`config.mk`:
```
export PLATFORM = ihp-sg13g2
export DESIGN_NAME = hdmi_video_timing_ctrl_flat
export DESIGN_NICKNAME = d
export VERILOG_FILES = /design/src/rtl/hdmi_timing_pkg.sv /design/src/rtl/hdmi_video_timing_ctrl_if.sv /design/src/rtl/hdmi_timing_cnt.sv /design/src/rtl/hdmi_video_timing_ctrl.sv /design/src/flat_wrapper.sv
export SDC_FILE = /design/constraint.sdc
export NUM_CORES = 1
export LEC_CHECK = 0
export ABC_AREA = 0
export ABC_CLOCK_PERIOD_IN_PS = 3850
export BUFFER_PORTS_ARGS = -buffer_cell sg13g2_buf_2
export CORE_MARGIN = 35
export CORE_UTILIZATION = 30
export CTS_CLUSTER_DIAMETER = 200
export DETAILED_ROUTE_END_ITERATION = 12
export GPL_TIMING_DRIVEN = 0
export PLACE_DENSITY = 0.53
export SLEW_MARGIN = 15
export SYNTH_ARGS = -nofsm -noshare
export SYNTH_HDL_FRONTEND = slang
export SYNTH_HIERARCHICAL = 1
export SYNTH_SLANG_ARGS = --single-unit
```
`constraint.sdc`:
```
create_clock -name px_clk_i -period 3.85 [get_ports px_clk_i]
set_input_delay 0.1925 -clock px_clk_i [delete_from_list [all_inputs] [get_ports px_clk_i]]
set_output_delay 0.1925 -clock px_clk_i [all_outputs]
set_load 0.005 [all_outputs]
```
`src/rtl/hdmi_timing_pkg.sv`:
```
`default_nettype none
// ============================================================================
//  Module      : hdmi_timing_pkg
//  Description : Shared types and helpers for the HDMI video timing controller
//                (stream lock state, raster total and counter width helpers).
//  Revision    : 1.0 - initial release
// ============================================================================
package hdmi_timing_pkg;

    // Stream lock state: SEEK hunts for a start-of-frame beat, RUN displays it
    typedef enum logic [0:0] {
        ST_SEEK = 1'b0,
        ST_RUN  = 1'b1
    } state_t;

    // Total length of one line or one frame from its four regions
    function automatic int calc_total(input int act, input int fp,
                                      input int sync, input int bp);
        return act + fp + sync + bp;
    endfunction

    // Counter width needed to hold 0..total-1
    function automatic int calc_width(input int total);
        return (total > 1) ? $clog2(total) : 1;
    endfunction

endpackage
`default_nettype wire

```
`src/rtl/hdmi_video_timing_ctrl_if.sv`:
```
`default_nettype none
// ============================================================================
//  Module      : hdmi_video_timing_ctrl_if
//  Description : AXI4-Stream video bundle (tuser = SOF, tlast = EOL).
//  Revision    : 1.0 - initial release
// ============================================================================
interface hdmi_video_timing_ctrl_if;

    logic [31:0] tdata;
    logic        tvalid;
    logic        tready;
    logic        tuser;
    logic        tlast;

    modport master (output tdata, output tvalid, output tuser, output tlast,
                    input  tready);
    modport slave  (input  tdata, input  tvalid, input  tuser, input  tlast,
                    output tready);

endinterface
`default_nettype wire

```
`src/rtl/hdmi_timing_cnt.sv`:
```
`default_nettype none
// ============================================================================
//  Module      : hdmi_timing_cnt
//  Description : Free-running h/v raster counters with region decode.
//                Decode outputs describe the current (registered) count.
//                HDMI_TIMING_TEST_PATTERN_EN adds the colour-bar index.
//  Revision    : 1.0 - initial release
// ============================================================================
module hdmi_timing_cnt
    import hdmi_timing_pkg::*;
#(
    parameter int H_ACTIVE = 1920,
    parameter int H_FP     = 88,
    parameter int H_SYNC   = 44,
    parameter int H_BP     = 148,
    parameter int V_ACTIVE = 1080,
    parameter int V_FP     = 4,
    parameter int V_SYNC   = 5,
    parameter int V_BP     = 36
) (
    input  wire logic clk,
    input  wire logic rst,
    output logic      o_active,
    output logic      o_hsync_on,
    output logic      o_vsync_on,
    output logic      o_origin,
    output logic      o_eol
`ifdef HDMI_TIMING_TEST_PATTERN_EN
    ,
    output logic [2:0] o_bar_idx
`endif
);

    localparam int c_h_total = calc_total(H_ACTIVE, H_FP, H_SYNC, H_BP);
    localparam int c_v_total = calc_total(V_ACTIVE, V_FP, V_SYNC, V_BP);
    localparam int c_h_w     = calc_width(c_h_total);
    localparam int c_v_w     = calc_width(c_v_total);

    localparam logic [c_h_w-1:0] c_h_last     = c_h_w'(c_h_total - 1);
    localparam logic [c_v_w-1:0] c_v_last     = c_v_w'(c_v_total - 1);
    localparam logic [c_h_w-1:0] c_h_act      = c_h_w'(H_ACTIVE);
    localparam logic [c_v_w-1:0] c_v_act      = c_v_w'(V_ACTIVE);
    localparam logic [c_h_w-1:0] c_h_eol      = c_h_w'(H_ACTIVE - 1);
    localparam logic [c_h_w-1:0] c_hs_start   = c_h_w'(H_ACTIVE + H_FP);
    localparam logic [c_h_w-1:0] c_hs_end     = c_h_w'(H_ACTIVE + H_FP + H_SYNC);
    localparam logic [c_v_w-1:0] c_vs_start   = c_v_w'(V_ACTIVE + V_FP);
    localparam logic [c_v_w-1:0] c_vs_end     = c_v_w'(V_ACTIVE + V_FP + V_SYNC);

    logic [c_h_w-1:0] r_h_cnt;
    logic [c_v_w-1:0] r_v_cnt;

    // Raster scan: h wraps every line and advances v, v wraps every frame
    always_ff @(posedge clk or posedge rst) begin
        if (rst) begin
            r_h_cnt <= '0;
            r_v_cnt <= '0;
        end else if (r_h_cnt == c_h_last) begin
            r_h_cnt <= '0;
            r_v_cnt <= (r_v_cnt == c_v_last) ? '0 : r_v_cnt + c_v_w'(1);
        end else begin
            r_h_cnt <= r_h_cnt + c_h_w'(1);
        end
    end

    assign o_active   = (r_h_cnt < c_h_act) && (r_v_cnt < c_v_act);
    assign o_hsync_on = (r_h_cnt >= c_hs_start) && (r_h_cnt < c_hs_end);
    assign o_vsync_on = (r_v_cnt >= c_vs_start) && (r_v_cnt < c_vs_end);
    assign o_origin   = (r_h_cnt == '0) && (r_v_cnt == '0);
    assign o_eol      = (r_h_cnt == c_h_eol);

`ifdef HDMI_TIMING_TEST_PATTERN_EN
    // Eight equal bars across the active width; any remainder joins the last bar
    localparam int c_bar_w = (H_ACTIVE / 8 > 0) ? H_ACTIVE / 8 : 1;

    logic [c_h_w-1:0] w_bar_q;
    assign w_bar_q   = r_h_cnt / c_h_w'(c_bar_w);
    assign o_bar_idx = (w_bar_q > c_h_w'(7)) ? 3'd7 : w_bar_q[2:0];
`endif

endmodule
`default_nettype wire

```
`src/rtl/hdmi_video_timing_ctrl.sv`:
```
`default_nettype none
// ============================================================================
//  Module      : hdmi_video_timing_ctrl
//  Description : HDMI transmit sequencer. Generates CEA-style raster timing,
//                pulls AXI4-Stream video during the active region, locks
//                stream frames to the raster origin and flags underrun and
//                framing loss. Outputs are registered one cycle behind the
//                raster counters.
//                Optional build macro HDMI_TIMING_TEST_PATTERN_EN adds
//                pattern_en_i, which replaces the stream with colour bars.
//  Revision    : 1.0 - initial release
// ============================================================================
module hdmi_video_timing_ctrl
    import hdmi_timing_pkg::*;
#(
    parameter int   PX_WIDTH = 10,
    parameter int   H_ACTIVE = 1920,
    parameter int   H_FP     = 88,
    parameter int   H_SYNC   = 44,
    parameter int   H_BP     = 148,
    parameter int   V_ACTIVE = 1080,
    parameter int   V_FP     = 4,
    parameter int   V_SYNC   = 5,
    parameter int   V_BP     = 36,
    parameter logic SYNC_POL = 1'b1
) (
    input  wire logic                    px_clk_i,
    input  wire logic                    rst_i,
    hdmi_video_timing_ctrl_if.slave      video_i,
`ifdef HDMI_TIMING_TEST_PATTERN_EN
    input  wire logic                    pattern_en_i,
`endif
    output logic [3*PX_WIDTH-1:0]        px_data_o,
    output logic                         de_o,
    output logic                         hsync_o,
    output logic                         vsync_o,
    output logic                         underrun_o,
    output logic                         sync_lost_o
);

    logic   w_active;
    logic   w_hsync_on;
    logic   w_vsync_on;
    logic   w_origin;
    logic   w_eol;
    state_t r_state;
    state_t w_next_state;
    logic   w_tready;
    logic   w_underrun;
    logic   w_sync_lost;
    logic [3*PX_WIDTH-1:0] w_pix;

`ifdef HDMI_TIMING_TEST_PATTERN_EN
    logic [2:0]            w_bar_idx;
    logic [3*PX_WIDTH-1:0] w_bar_pix;
`endif

    hdmi_timing_cnt #(
        .H_ACTIVE (H_ACTIVE),
        .H_FP     (H_FP),
        .H_SYNC   (H_SYNC),
        .H_BP     (H_BP),
        .V_ACTIVE (V_ACTIVE),
        .V_FP     (V_FP),
        .V_SYNC   (V_SYNC),
        .V_BP     (V_BP)
    ) u_cnt (
        .clk        (px_clk_i),
        .rst        (rst_i),
        .o_active   (w_active),
        .o_hsync_on (w_hsync_on),
        .o_vsync_on (w_vsync_on),
        .o_origin   (w_origin),
        .o_eol      (w_eol)
`ifdef HDMI_TIMING_TEST_PATTERN_EN
        ,
        .o_bar_idx  (w_bar_idx)
`endif
    );

`ifdef HDMI_TIMING_TEST_PATTERN_EN
    // Bar order white..black maps to ch2=R, ch1=G, ch0=B full scale
    assign w_bar_pix = {{PX_WIDTH{~w_bar_idx[1]}},
                        {PX_WIDTH{~w_bar_idx[2]}},
                        {PX_WIDTH{~w_bar_idx[0]}}};
`endif

    // Tdata bits above the three channels carry nothing
    generate
        if (3 * PX_WIDTH < 32) begin : g_unused_tdata
            logic w_unused_tdata;
            assign w_unused_tdata = ^video_i.tdata[31:3*PX_WIDTH];
        end
    endgenerate

    // Lock FSM: handshake, pixel selection, underrun and framing checks
    always_comb begin
        w_tready     = 1'b0;
        w_next_state = r_state;
        w_pix        = '0;
        w_underrun   = 1'b0;
        w_sync_lost  = 1'b0;
`ifdef HDMI_TIMING_TEST_PATTERN_EN
        if (pattern_en_i) begin
            w_next_state = ST_SEEK;
            if (w_active) begin
                w_pix = w_bar_pix;
            end
        end else
`endif
        begin
            case (r_state)
                ST_SEEK: begin
                    // Flush anything that is not SOF; hold SOF until the origin
                    w_tready = video_i.tvalid && (!video_i.tuser || w_origin);
                    if (video_i.tvalid && video_i.tuser && w_origin) begin
                        w_next_state = ST_RUN;
                        w_pix        = video_i.tdata[3*PX_WIDTH-1:0];
                    end
                end
                ST_RUN: begin
                    w_tready = w_active;
                    if (w_active) begin
                        if (video_i.tvalid) begin
                            w_pix = video_i.tdata[3*PX_WIDTH-1:0];
                            if ((video_i.tuser != w_origin) ||
                                (video_i.tlast != w_eol)) begin
                                w_sync_lost  = 1'b1;
                                w_next_state = ST_SEEK;
                            end
                        end else begin
                            w_underrun = 1'b1;
                        end
                    end
                end
                default: begin
                    w_next_state = ST_SEEK;
                end
            endcase
        end
    end

    assign video_i.tready = w_tready;

    // Output stage and state register, one cycle behind the counters
    always_ff @(posedge px_clk_i or posedge rst_i) begin
        if (rst_i) begin
            r_state     <= ST_SEEK;
            px_data_o   <= '0;
            de_o        <= 1'b0;
            hsync_o     <= ~SYNC_POL;
            vsync_o     <= ~SYNC_POL;
            underrun_o  <= 1'b0;
            sync_lost_o <= 1'b0;
        end else begin
            r_state     <= w_next_state;
            px_data_o   <= w_pix;
            de_o        <= w_active;
            hsync_o     <= w_hsync_on ? SYNC_POL : ~SYNC_POL;
            vsync_o     <= w_vsync_on ? SYNC_POL : ~SYNC_POL;
            underrun_o  <= w_underrun;
            sync_lost_o <= w_sync_lost;
        end
    end

endmodule
`default_nettype wire

```
`src/flat_wrapper.sv`:
```
// flat-port wrapper written by rule: the top's interface ports become plain ports
module hdmi_video_timing_ctrl_flat import hdmi_timing_pkg::*;
#(
    parameter int   PX_WIDTH = 10,
    parameter int   H_ACTIVE = 1920,
    parameter int   H_FP     = 88,
    parameter int   H_SYNC   = 44,
    parameter int   H_BP     = 148,
    parameter int   V_ACTIVE = 1080,
    parameter int   V_FP     = 4,
    parameter int   V_SYNC   = 5,
    parameter int   V_BP     = 36,
    parameter logic SYNC_POL = 1'b1
)
  (px_clk_i, rst_i, px_data_o, de_o, hsync_o, vsync_o, underrun_o, sync_lost_o, video_i_tdata, video_i_tvalid, video_i_tuser, video_i_tlast, video_i_tready);
  hdmi_video_timing_ctrl_if video_i_i ();
  input  wire logic px_clk_i;
  input  wire logic rst_i;
  output logic [3*PX_WIDTH-1:0] px_data_o;
  output logic de_o;
  output logic hsync_o;
  output logic vsync_o;
  output logic underrun_o;
  output logic sync_lost_o;
  input wire logic [$bits(video_i_i.tdata)-1:0] video_i_tdata;
  input wire logic [$bits(video_i_i.tvalid)-1:0] video_i_tvalid;
  input wire logic [$bits(video_i_i.tuser)-1:0] video_i_tuser;
  input wire logic [$bits(video_i_i.tlast)-1:0] video_i_tlast;
  output wire logic [$bits(video_i_i.tready)-1:0] video_i_tready;
  assign video_i_i.tdata = video_i_tdata;
  assign video_i_i.tvalid = video_i_tvalid;
  assign video_i_i.tuser = video_i_tuser;
  assign video_i_i.tlast = video_i_tlast;
  assign video_i_tready = video_i_i.tready;
  hdmi_video_timing_ctrl #(.PX_WIDTH(PX_WIDTH), .H_ACTIVE(H_ACTIVE), .H_FP(H_FP), .H_SYNC(H_SYNC), .H_BP(H_BP), .V_ACTIVE(V_ACTIVE), .V_FP(V_FP), .V_SYNC(V_SYNC), .V_BP(V_BP), .SYNC_POL(SYNC_POL)) u_core (.px_clk_i(px_clk_i), .rst_i(rst_i), .video_i(video_i_i), .px_data_o(px_data_o), .de_o(de_o), .hsync_o(hsync_o), .vsync_o(vsync_o), .underrun_o(underrun_o), .sync_lost_o(sync_lost_o));
endmodule
```
Yosys cells after proc, flatten, opt, wreduce, memory -nomap -nowiden
Index checks and enable logic that the tools add are counted.
Word-level totals
  register bits: 59
  bits of input ports: 37
  output and inout bits: 36
  word-level logic and storage cells: 56
Cells by class
  add/subtract/negate cells: 2
  $lt $le $gt $ge: 6
  equal/unequal tests: 5
  multiplexer cells: 21
  bitwise gates (word level): 1
  reductions and logical operators: 12
Operators by type and width (number)
  30-bit 2-to-1 mux: 3
  30-bit one-hot mux with 2 select lines: 1
  11-bit < comparator, second input constant: 2
  1-bit 2-to-1 mux: 13
  12-bit by 1-bit adder with 12-bit output, second input constant: 1
  12-bit by 11-bit == test with 1-bit output, second input constant: 1
  12-bit == test, second input constant: 1
  12-bit by 11-bit >= comparator with 1-bit output, second input constant: 1
  12-bit zero test: 1
  12-bit by 11-bit < comparator with 1-bit output, second input constant: 1
  12-bit < comparator, second input constant: 1
  12-bit 2-to-1 mux: 1
  11-bit by 1-bit adder with 11-bit output, second input constant: 1
  11-bit == test, second input constant: 1
  11-bit >= comparator, second input constant: 1
  11-bit zero test: 1
  11-bit 2-to-1 mux: 1
  1-bit logical AND: 7
  1-bit one-hot mux with 2 select lines: 2
  1-bit logical OR: 2
  1-bit != test: 2
  1-bit zero test: 1
  1-bit inverter: 1

Longest topological paths before layout
Gate-level depths: netlist of the first run.
  depth in word-level cells: 8
  mapped depth: 8
  mapped depth without buffers: 7

Cells and area by module
Netlist of the first run, hierarchy kept.
Modules (own cells, without submodules)
  hdmi_video_timing_ctrl: times used 1, cells each 88, area each 2257.1 µm², seq. area each 1763.6 µm²
  hdmi_timing_cnt: times used 1, cells each 121, area each 2182.7 µm², seq. area each 1126.7 µm²

Worst setup path before layout of the first run
OpenSTA, ideal clock, no wires.
  kind: register to register
  from: register u_core.u_cnt.r_h_cnt[3]
  to: register u_core.px_data_o[0]
  setup time: 0.116 ns
  arrival time: 1.339 ns
  required time: 3.734 ns
  slack: 2.395 ns
  cell stages (with the launch flop): 8
  path buffers: 1
  clock period less this slack: 1.455 ns
  cell sequence: dfrbpq_1 or4_2 or4_2 nor3_1 nand3b_1 a21oi_2 buf_4 and2_1
Between the ends
  cells in the longest elaborated chain, start to end: 5
  elaborated cells on any way between the ends: 8
  classes of those cells: order compare (1); mux (3); reduce/logical (4)
RTL lines
  start, declared: line hdmi_timing_cnt.sv:49  | logic [c_h_w-1:0] r_h_cnt;
  start signal, assigned: line hdmi_timing_cnt.sv:61  | r_h_cnt <= r_h_cnt + c_h_w'(1);
  12-bit zero test: line hdmi_timing_cnt.sv:68  | assign o_origin = (r_h_cnt == '0) && (r_v_cnt == '0);
  1-bit logical AND: line hdmi_timing_cnt.sv:68
  via u_core.w_origin: line hdmi_video_timing_ctrl.sv:44  | logic w_origin;
  1-bit logical AND: line hdmi_video_timing_ctrl.sv:116  | if (video_i.tvalid && video_i.tuser && w_origin) begin
  30-bit 2-to-1 mux: line hdmi_video_timing_ctrl.sv:116
  30-bit one-hot mux with 2 select lines: line hdmi_video_timing_ctrl.sv:112  | case (r_state)
  via u_core.w_pix[0]: line hdmi_video_timing_ctrl.sv:51  | logic [3*PX_WIDTH-1:0] w_pix;
  end signal, assigned: line hdmi_video_timing_ctrl.sv:157  | px_data_o <= w_pix;
  end, declared: line hdmi_video_timing_ctrl.sv:33  | output logic [3*PX_WIDTH-1:0] px_data_o,
The timed path passes the listed nets, and every way through them passes these cells.
A chain may end at the register's enable or synchronous reset.

Final worst setup path of the first run
  from: register u_core.u_cnt.r_h_cnt[3]
  to: output video_i_tready
Between the ends
  cells in the longest elaborated chain, start to end: 5
  elaborated cells on any way between the ends: 7
  classes of those cells: order compare (1); mux (1); reduce/logical (5)
RTL lines
  12-bit zero test: line hdmi_timing_cnt.sv:68
  1-bit logical AND: line hdmi_timing_cnt.sv:68
  via u_core.w_origin: line hdmi_video_timing_ctrl.sv:44
  1-bit logical OR: line hdmi_video_timing_ctrl.sv:115  | w_tready = video_i.tvalid && (!video_i.tuser || w_origin);
  1-bit logical AND: line hdmi_video_timing_ctrl.sv:115
  1-bit one-hot mux with 2 select lines: line hdmi_video_timing_ctrl.sv:112
  end, declared: line flat_wrapper.sv:29  | output wire logic [$bits(video_i_i.tready)-1:0] video_i_tready;
The timed path passes the listed nets, and every way through them passes these cells.

==> run metrics, run 1 <==
die area=36,700 µm²; cell count along the critical path=6; Hold WS=0.0301 ns; Seq pwr share=60.6%; Final Net Count=380; Routed Antenna Nets=0; CTS tree=built; crit-path leading delay family=simple AND/OR/NAND/NOR gates; Critical Path Start Type=flip-flop; Worst-Margin Slew=0.521 ns; first-pass GRT wire length=14,400 µm; worst-case reg-to-reg path depth=8; all-layer global routing usage=3.66%; most frequent cells in the layout=buf_2 (70), dfrbpq_1 (59), and2_1 (35); Clock Tree Root=buf_4; num ports=73; P_int=1.17 mW; crit path from=u_core/u_cnt/r_h_cnt[3]; later-pin clock latency in the skew report=0.33 ns; YS warnings=5; crit path DAT=1.67 ns; Fin. Hold Viols=0; outcome=finished with violations; failing checks=fanout limit; crit path to=video_i_tready; Max Cap Viol=0; FF-to-FF setup slack=2.02 ns; post-synthesis instance total=209; row count=31; setup bufs post-CTS=0; Crit Reg-Reg Startpoint=u_core/u_cnt/r_h_cnt[3]; drt via density=5.53; CP max-delay cell=or4_2; drt pass-1 iters=4; synthesized area=4440 µm²; Die Ht=192 µm; Lkg Pwr=553 nW; WL/cell=29.0 µm; max-fanout violation count=1; Starting Density=31.2%; final setup vio count=0; initial DRC count=72; CTS clk-pin slew, worst paths=0.03 ns; Avg Cell Area, Syn=21.2 µm²; Crit. End Element=output pin; hold crit path type=input port to flip-flop; Distinct cells, synth=29; Worst Setup Path Type=flip-flop to output pin; area grow syn2layout=37.2%; initial antenna violation count=0; CP Max Fanout=5; CP Data Required Time=3.66 ns; WP buf/inv=1; Die X=192 µm; post-DP HPWL=7520 µm; leading cell type in the layout, fill and taps excluded=buf_2; Antenna Cells=0; slew margin rel.=79.2%; Via Count=1,914; Comb pwr share=3.2%; CTS Sinks=59; switching fraction of total power=14.1%; reg2reg end=u_core/px_data_o[20]; Max clock buf depth=2; PD cells=223 nW/µm²; number of global-route vias before repair=2,002; total grt overflow=0; Core ar.=14,200 µm²; CTS Buf Count=17; most used cell, CP=or4_2; fin crit share=48.3%; num tapcells=0; Peak Freq=0.538 GHz; Final Skew=0.00323 ns; share of layout cells above drive strength 1=27.7%; crit-path max cell delay=0.29 ns; H-tree levels=4; RD Place Congestion=0.575; RSZ-0062 raised after global routing=false; pin count of the biggest net entering global routing=17; Net Sw Power=0.191 mW; DRC viols=0; Total Routed Length=10,000 µm; sum of negative setup slack=0 ns; clock network fraction of design power=36.2%; Syn Nets=246; CP Cell Sequence=or4_2, or4_2, nor3_1, nor2b_1, o21ai_1, buf_2; Tmin final=1.86 ns; Seq/Total Area, Yosys=65.1%; Yosys reg bits=59; PortBufs=70; Slew Viols, Final=0; Max VDD drop=3140 µV
kinds of logic after synthesis:
family	after synthesis	share of synthesized area [%]
AND/OR/NAND/NOR	100	21.7
buffers and inverters	14	2.62
multiplexers	3	1.23
AO/OA/AOI/OAI	14	3.11
XOR/XNOR	19	6.21
flip-flops	59	65.1
power groups by stage:
stage               Combinational [mW]  Sequential, mW  Clock, mW
global route                    0.0471           0.822      0.529
CTS                             0.0391           0.823      0.502
global placement                0.0223           0.832          0
finish                          0.0438           0.823      0.492
detailed placement              0.0250           0.831          0
floorplan                      0.00769           0.831          0
cell usage after synthesis, drive strengths merged:
cell	instances	area share (%)
nor3	6	1.2
or2	4	0.86
mux2	3	1.2
or4	3	1.1
nor2b	2	0.41
xnor2	16	5.2
o21ai	4	0.82
inv	8	0.98
nor4	6	1.7
nand2b	5	1.0
and2	35	7.2
nand2	9	1.5
a21o	1	0.29
and4	2	0.65
and3	3	0.86
dfrbpq	59	65
buf	6	1.6
xor2	3	0.98
nand4	8	2.0
a21oi	8	1.8
nand3	11	2.2
nand3b	1	0.29
a22oi	1	0.24
nor2	5	0.82
worst min path at each step:
stage / end / slack [ns] / depth (start not counted) / start
2_1_floorplan: u_core/underrun_o / 0.25 / 1 / video_i_tvalid
3_3_place_gp: u_core/u_cnt/r_v_cnt[7] / 0.28 / 1 / u_core/u_cnt/r_v_cnt[7]
3_5_place_dp: u_core/u_cnt/r_v_cnt[7] / 0.29 / 1 / u_core/u_cnt/r_v_cnt[7]
4_1_cts: u_core/px_data_o[21] / 0.0009 / 2 / video_i_tdata[21]
5_1_grt: u_core/px_data_o[20] / 0.01 / 2 / video_i_tdata[20]
6_report: u_core/px_data_o[20] / 0.03 / 2 / video_i_tdata[20]
cell type report:
| type | instances | area (µm²) |
|---|---|---|
| flip-flops and latches | 59 | 2890 |
| repair buffers | 115 | 1230 |
| clock buffers | 17 | 392 |
| fillers | 847 | 8140 |
| inverters | 8 | 43.5 |
| plain buffers | 6 | 72.6 |
| multi-input cells | 136 | 1430 |
| clock inverters | 5 | 27.2 |
stage by stage:
stage               utilization, %  instance area, µm²  worst slack (ns)  instances  power, mW
CTS                           41.9                5960              2.00        338       1.36
global placement              35.7                5070              2.22        279      0.854
global route                  42.8                6090              1.84        346       1.40
floorplan                        -                4440              2.39        209      0.839
detailed placement            36.4                5180              2.04        294      0.856
finish                        42.8                6090              1.99        346       1.36
worst register-to-register path, stage delays in order, from the launching register on:
cell      delay, ns
dfrbpq_1       0.21
or4_2          0.29
or4_2          0.24
nor3_1         0.27
nand3b_1       0.16
a21oi_2        0.15
buf_4          0.13
buf_1          0.14
and2_1         0.13
metal layers:
metal | track usage, % | wire [µm]
Metal2 | 8.56 | 5250
Metal4 | 0 | 6
Metal3 | 6.31 | 4770
Metal5 | 0 | 0
flip-flops by register name, summed over array words and instances (netlist names):
signal and count:
u_core/de_o 1, u_core/hsync_o 1, u_core/px_data_o 30, u_core/r_state 1, u_core/sync_lost_o 1, u_core/u_cnt/r_h_cnt 12, u_core/u_cnt/r_v_cnt 11, u_core/underrun_o 1
u_core/vsync_o 1
repair_timing:
action	CTS	global route
resized for setup	0	0
setup endpoints to repair	0	0
hold buffers	22	8
hold endpoints to repair	22	8
Power figures use the tool's default switching activity.
==> run 2, diff against run 1 <==
- ABC_AREA: 0 -> 1
- ABC_CLOCK_PERIOD_IN_PS: 3850 -> 1900
- clock period: 3.85 -> 1.9 ns (I/O delays scaled with it)
==> run 2 against run 1 <==
Compared with the run above:
- the flow still finishes with violations (fanout limit)
- cell count grew 11%
- total power up 100%
- sequential share of layout area decreased by 1.9 points
- synthesized area grew 5.2%
- synthesized cell count rose by 17%
- largest cell class unchanged
==> run metrics, run 2 <==
hold crit path type=input port to flip-flop; synthesized area=4670 µm² (+5.2%); final setup vio count=0 (unchanged); first-pass GRT wire length=15,700 µm (+9.0%); crit-path leading delay family=simple AND/OR/NAND/NOR gates; fillers=891 (+5.2%); crit path DAT=1.87 ns (+0.20 ns); share of layout cells above drive strength 1=34.7% (+7.0 points); cell taking the most area after synthesis=dfrbpq_1; outcome=finished with violations; Hold WS=0.0537 ns (+0.0236 ns); Synth area leaders=dfrbpq_1 (62%), nor2b_2 (8.2%), nand2_1 (4.3%); Syn Nets=282 (+15%); Max VDD drop=4750 µV (+51%); CTS Buf Count=17 (unchanged); num ports=73 (unchanged); Yosys reg bits=59 (unchanged); top_reg_cell synth=dfrbpq_1; H-tree levels=4 (unchanged); CP Data Required Time=2.10 ns (-1.56 ns); RD Place Congestion=0.550 (-4.4%); max-fanout violation count=1 (unchanged); drt pass-1 iters=4 (unchanged); DP Cell Count=330 (+12%); drt via density=5.40 (-2.4%); post-synthesis instance total=245 (+17%); setup bufs post-CTS=0 (unchanged); CTS Sinks=59 (unchanged); RSZ-0062 raised after global routing=false; DRC viols=0 (unchanged); Antenna Cells=0 (unchanged); crit-path max cell delay=0.28 ns (about the same); Distinct cells, synth=24 (-17%); CTS tree=built; CP Cell Sequence=nor3_1, nand3_1, nor4_1, inv_1, nor3_2, a21oi_2, buf_8, buf_1, nor2b_2; WL/cell=27.1 µm (-6.5%); max reg flops=30 (unchanged); Max clock buf depth=2 (unchanged); Non-Filler Instances=383 (+11%); Critical Path Start Type=flip-flop; Final Net Count=417 (+9.7%); Routed Antenna Nets=0 (unchanged); num tapcells=0 (unchanged); pin count of the biggest net entering global routing=17 (unchanged); YS warnings=5 (unchanged); row count=32 (+3.2%); sum of negative setup slack=0 ns (unchanged); leading cell type in the layout, fill and taps excluded=buf_2; Lkg Pwr=594 nW (+7.4%); Slew Viols, Final=0 (unchanged); most frequent cells in the layout=buf_2 (71), dfrbpq_1 (59), inv_1 (31), dlygate4sd3_1 (31), nor2b_2 (30); slew margin rel.=87.0% (+7.8 points); Die Ht=195 µm (+1.6%); die area=37,900 µm² (+3.3%); Via Count=2,068 (+8.0%); Die X=195 µm (+1.6%); Avg Cell Area, Syn=19.1 µm² (-10%); Starting Density=31.1% (-0.13 points); total grt overflow=0 (unchanged); Seq/Total Area, Yosys=61.9% (-3.2 points); post-DP HPWL=7810 µm (+3.8%); failing checks=fanout limit; CP max-delay cell=nor4_1; Clock Tree Root=buf_4; WP buf/inv=3 (+2); Peak Freq=0.599 GHz; Worst-Margin Slew=0.326 ns (-0.196 ns); Tmin final=1.67 ns; Max Cap Viol=0 (unchanged); CP Max Fanout=8 (+3); area grow syn2layout=35.7%; fin crit share=87.9%; count leader, synth=dfrbpq_1; Core ar.=15,000 µm² (+5.7%); Fin. Hold Viols=0 (unchanged); Final Skew=0.00442 ns (+0.00119 ns); later-pin clock latency in the skew report=0.33 ns (about the same); top cells by count, synth=dfrbpq_1 (59), nor2b_2 (30), nand2_1 (28); initial DRC count=84 (+17%); top flop regs=u_core/px_data_o (30), u_core/u_cnt/r_h_cnt (12), u_core/u_cnt/r_v_cnt (11); Total Routed Length=10,400 µm (+3.5%); Synth top area share=61.9% (-3.2 points); initial antenna violation count=0 (unchanged); Crit. End Element=flip-flop; CTS clk-pin slew, worst paths=0.03 ns (about the same); PortBufs=70 (unchanged); largest reg by FF count=u_core/px_data_o; Worst Setup Path Type=flip-flop to flip-flop; PD cells=439 nW/µm² (+97%); number of global-route vias before repair=2,162 (+8.0%); all-layer global routing usage=3.74% (+0.080 points)
## run 2: repair_timing
| action | in CTS | in global routing |
|---|---|---|
| setup endpoints to repair | 0 | 0 |
| resized for setup | 0 | 0 |
| hold buffers | 31 | 0 |
| hold endpoints to repair | 31 | 0 |
## run 2: metal layers
layer	vias to the layer above	track usage, %	wire length (µm)
Metal5	-	0	0
Metal3	24	6.56	5010
Metal4	0	0	66
Metal2	943	8.59	5310
Metal1	1101	-	-
## run 2: final timing paths
| check | start | endpoint | slack (ns) | cells after the start |
|---|---|---|---|---|
| setup reg to reg | u_core/u_cnt/r_h_cnt[8] | u_core/px_data_o[18] | 0.23 | 9 |
| hold reg to reg | u_core/u_cnt/r_h_cnt[0] | u_core/u_cnt/r_h_cnt[0] | 0.27 | 1 |
| hold / removal | video_i_tuser | u_core/r_state | 0.05 | 5 |
| min in group asynchronous | rst_i | u_core/u_cnt/r_v_cnt[6] | 0.15 | 3 |
| max in group asynchronous | rst_i | u_core/px_data_o[24] | 1.12 | 5 |
| setup / recovery | u_core/u_cnt/r_h_cnt[8] | u_core/px_data_o[18] | 0.23 | 9 |
## run 2: where the power goes
group	switching, mW	internal, mW	total [mW]
clock	0.362	0.641	1.00
sequential	0.000000000660	1.67	1.67
combinational	0.0334	0.0787	0.112
## run 2: worst register-to-register path: cells and delay by family, from the launching register on
| kind | cells | stage delay (ns) |
|---|---|---|
| AND/OR/NAND/NOR | 5 | 0.83 |
| flip-flops | 1 | 0.22 |
| buffers and inverters | 3 | 0.39 |
| AO/OA/AOI/OAI | 1 | 0.10 |
## run 2: cell type report
type,count,area [µm²],area share (%)
Buffer,5,94.3,1.49
Clock buffer,17,392,6.18
Sequential cell,59,2890,45.6
Multi-Input combinational cell,152,1520,24.0
Timing Repair Buffer,116,1250,19.7
Clock inverter,5,27.2,0.429
Inverter,29,167,2.63
## run 2: logic make-up after synthesis
group | Yosys count | synth area share, %
flip-flops | 59 | 61.9
buffers and inverters | 34 | 5.59
AND/OR/NAND/NOR | 122 | 25.1
AO/OA/AOI/OAI | 17 | 3.42
XOR/XNOR | 13 | 4.04
## run 2: through the flow
| step | util (%) | cell area, µm² | setup WS [ns] | total power, mW |
|---|---|---|---|---|
| 2_1_floorplan | - | 4670 | 0.635 | 1.72 |
| 3_3_place_gp | 35.3 | 5310 | 0.421 | 1.75 |
| 3_5_place_dp | 36.0 | 5420 | 0.231 | 1.76 |
| 4_1_cts | 42.2 | 6340 | 0.213 | 2.80 |
| 5_1_grt | 42.2 | 6340 | 0.0741 | 2.86 |
| 6_report | 42.2 | 6340 | 0.230 | 2.78 |
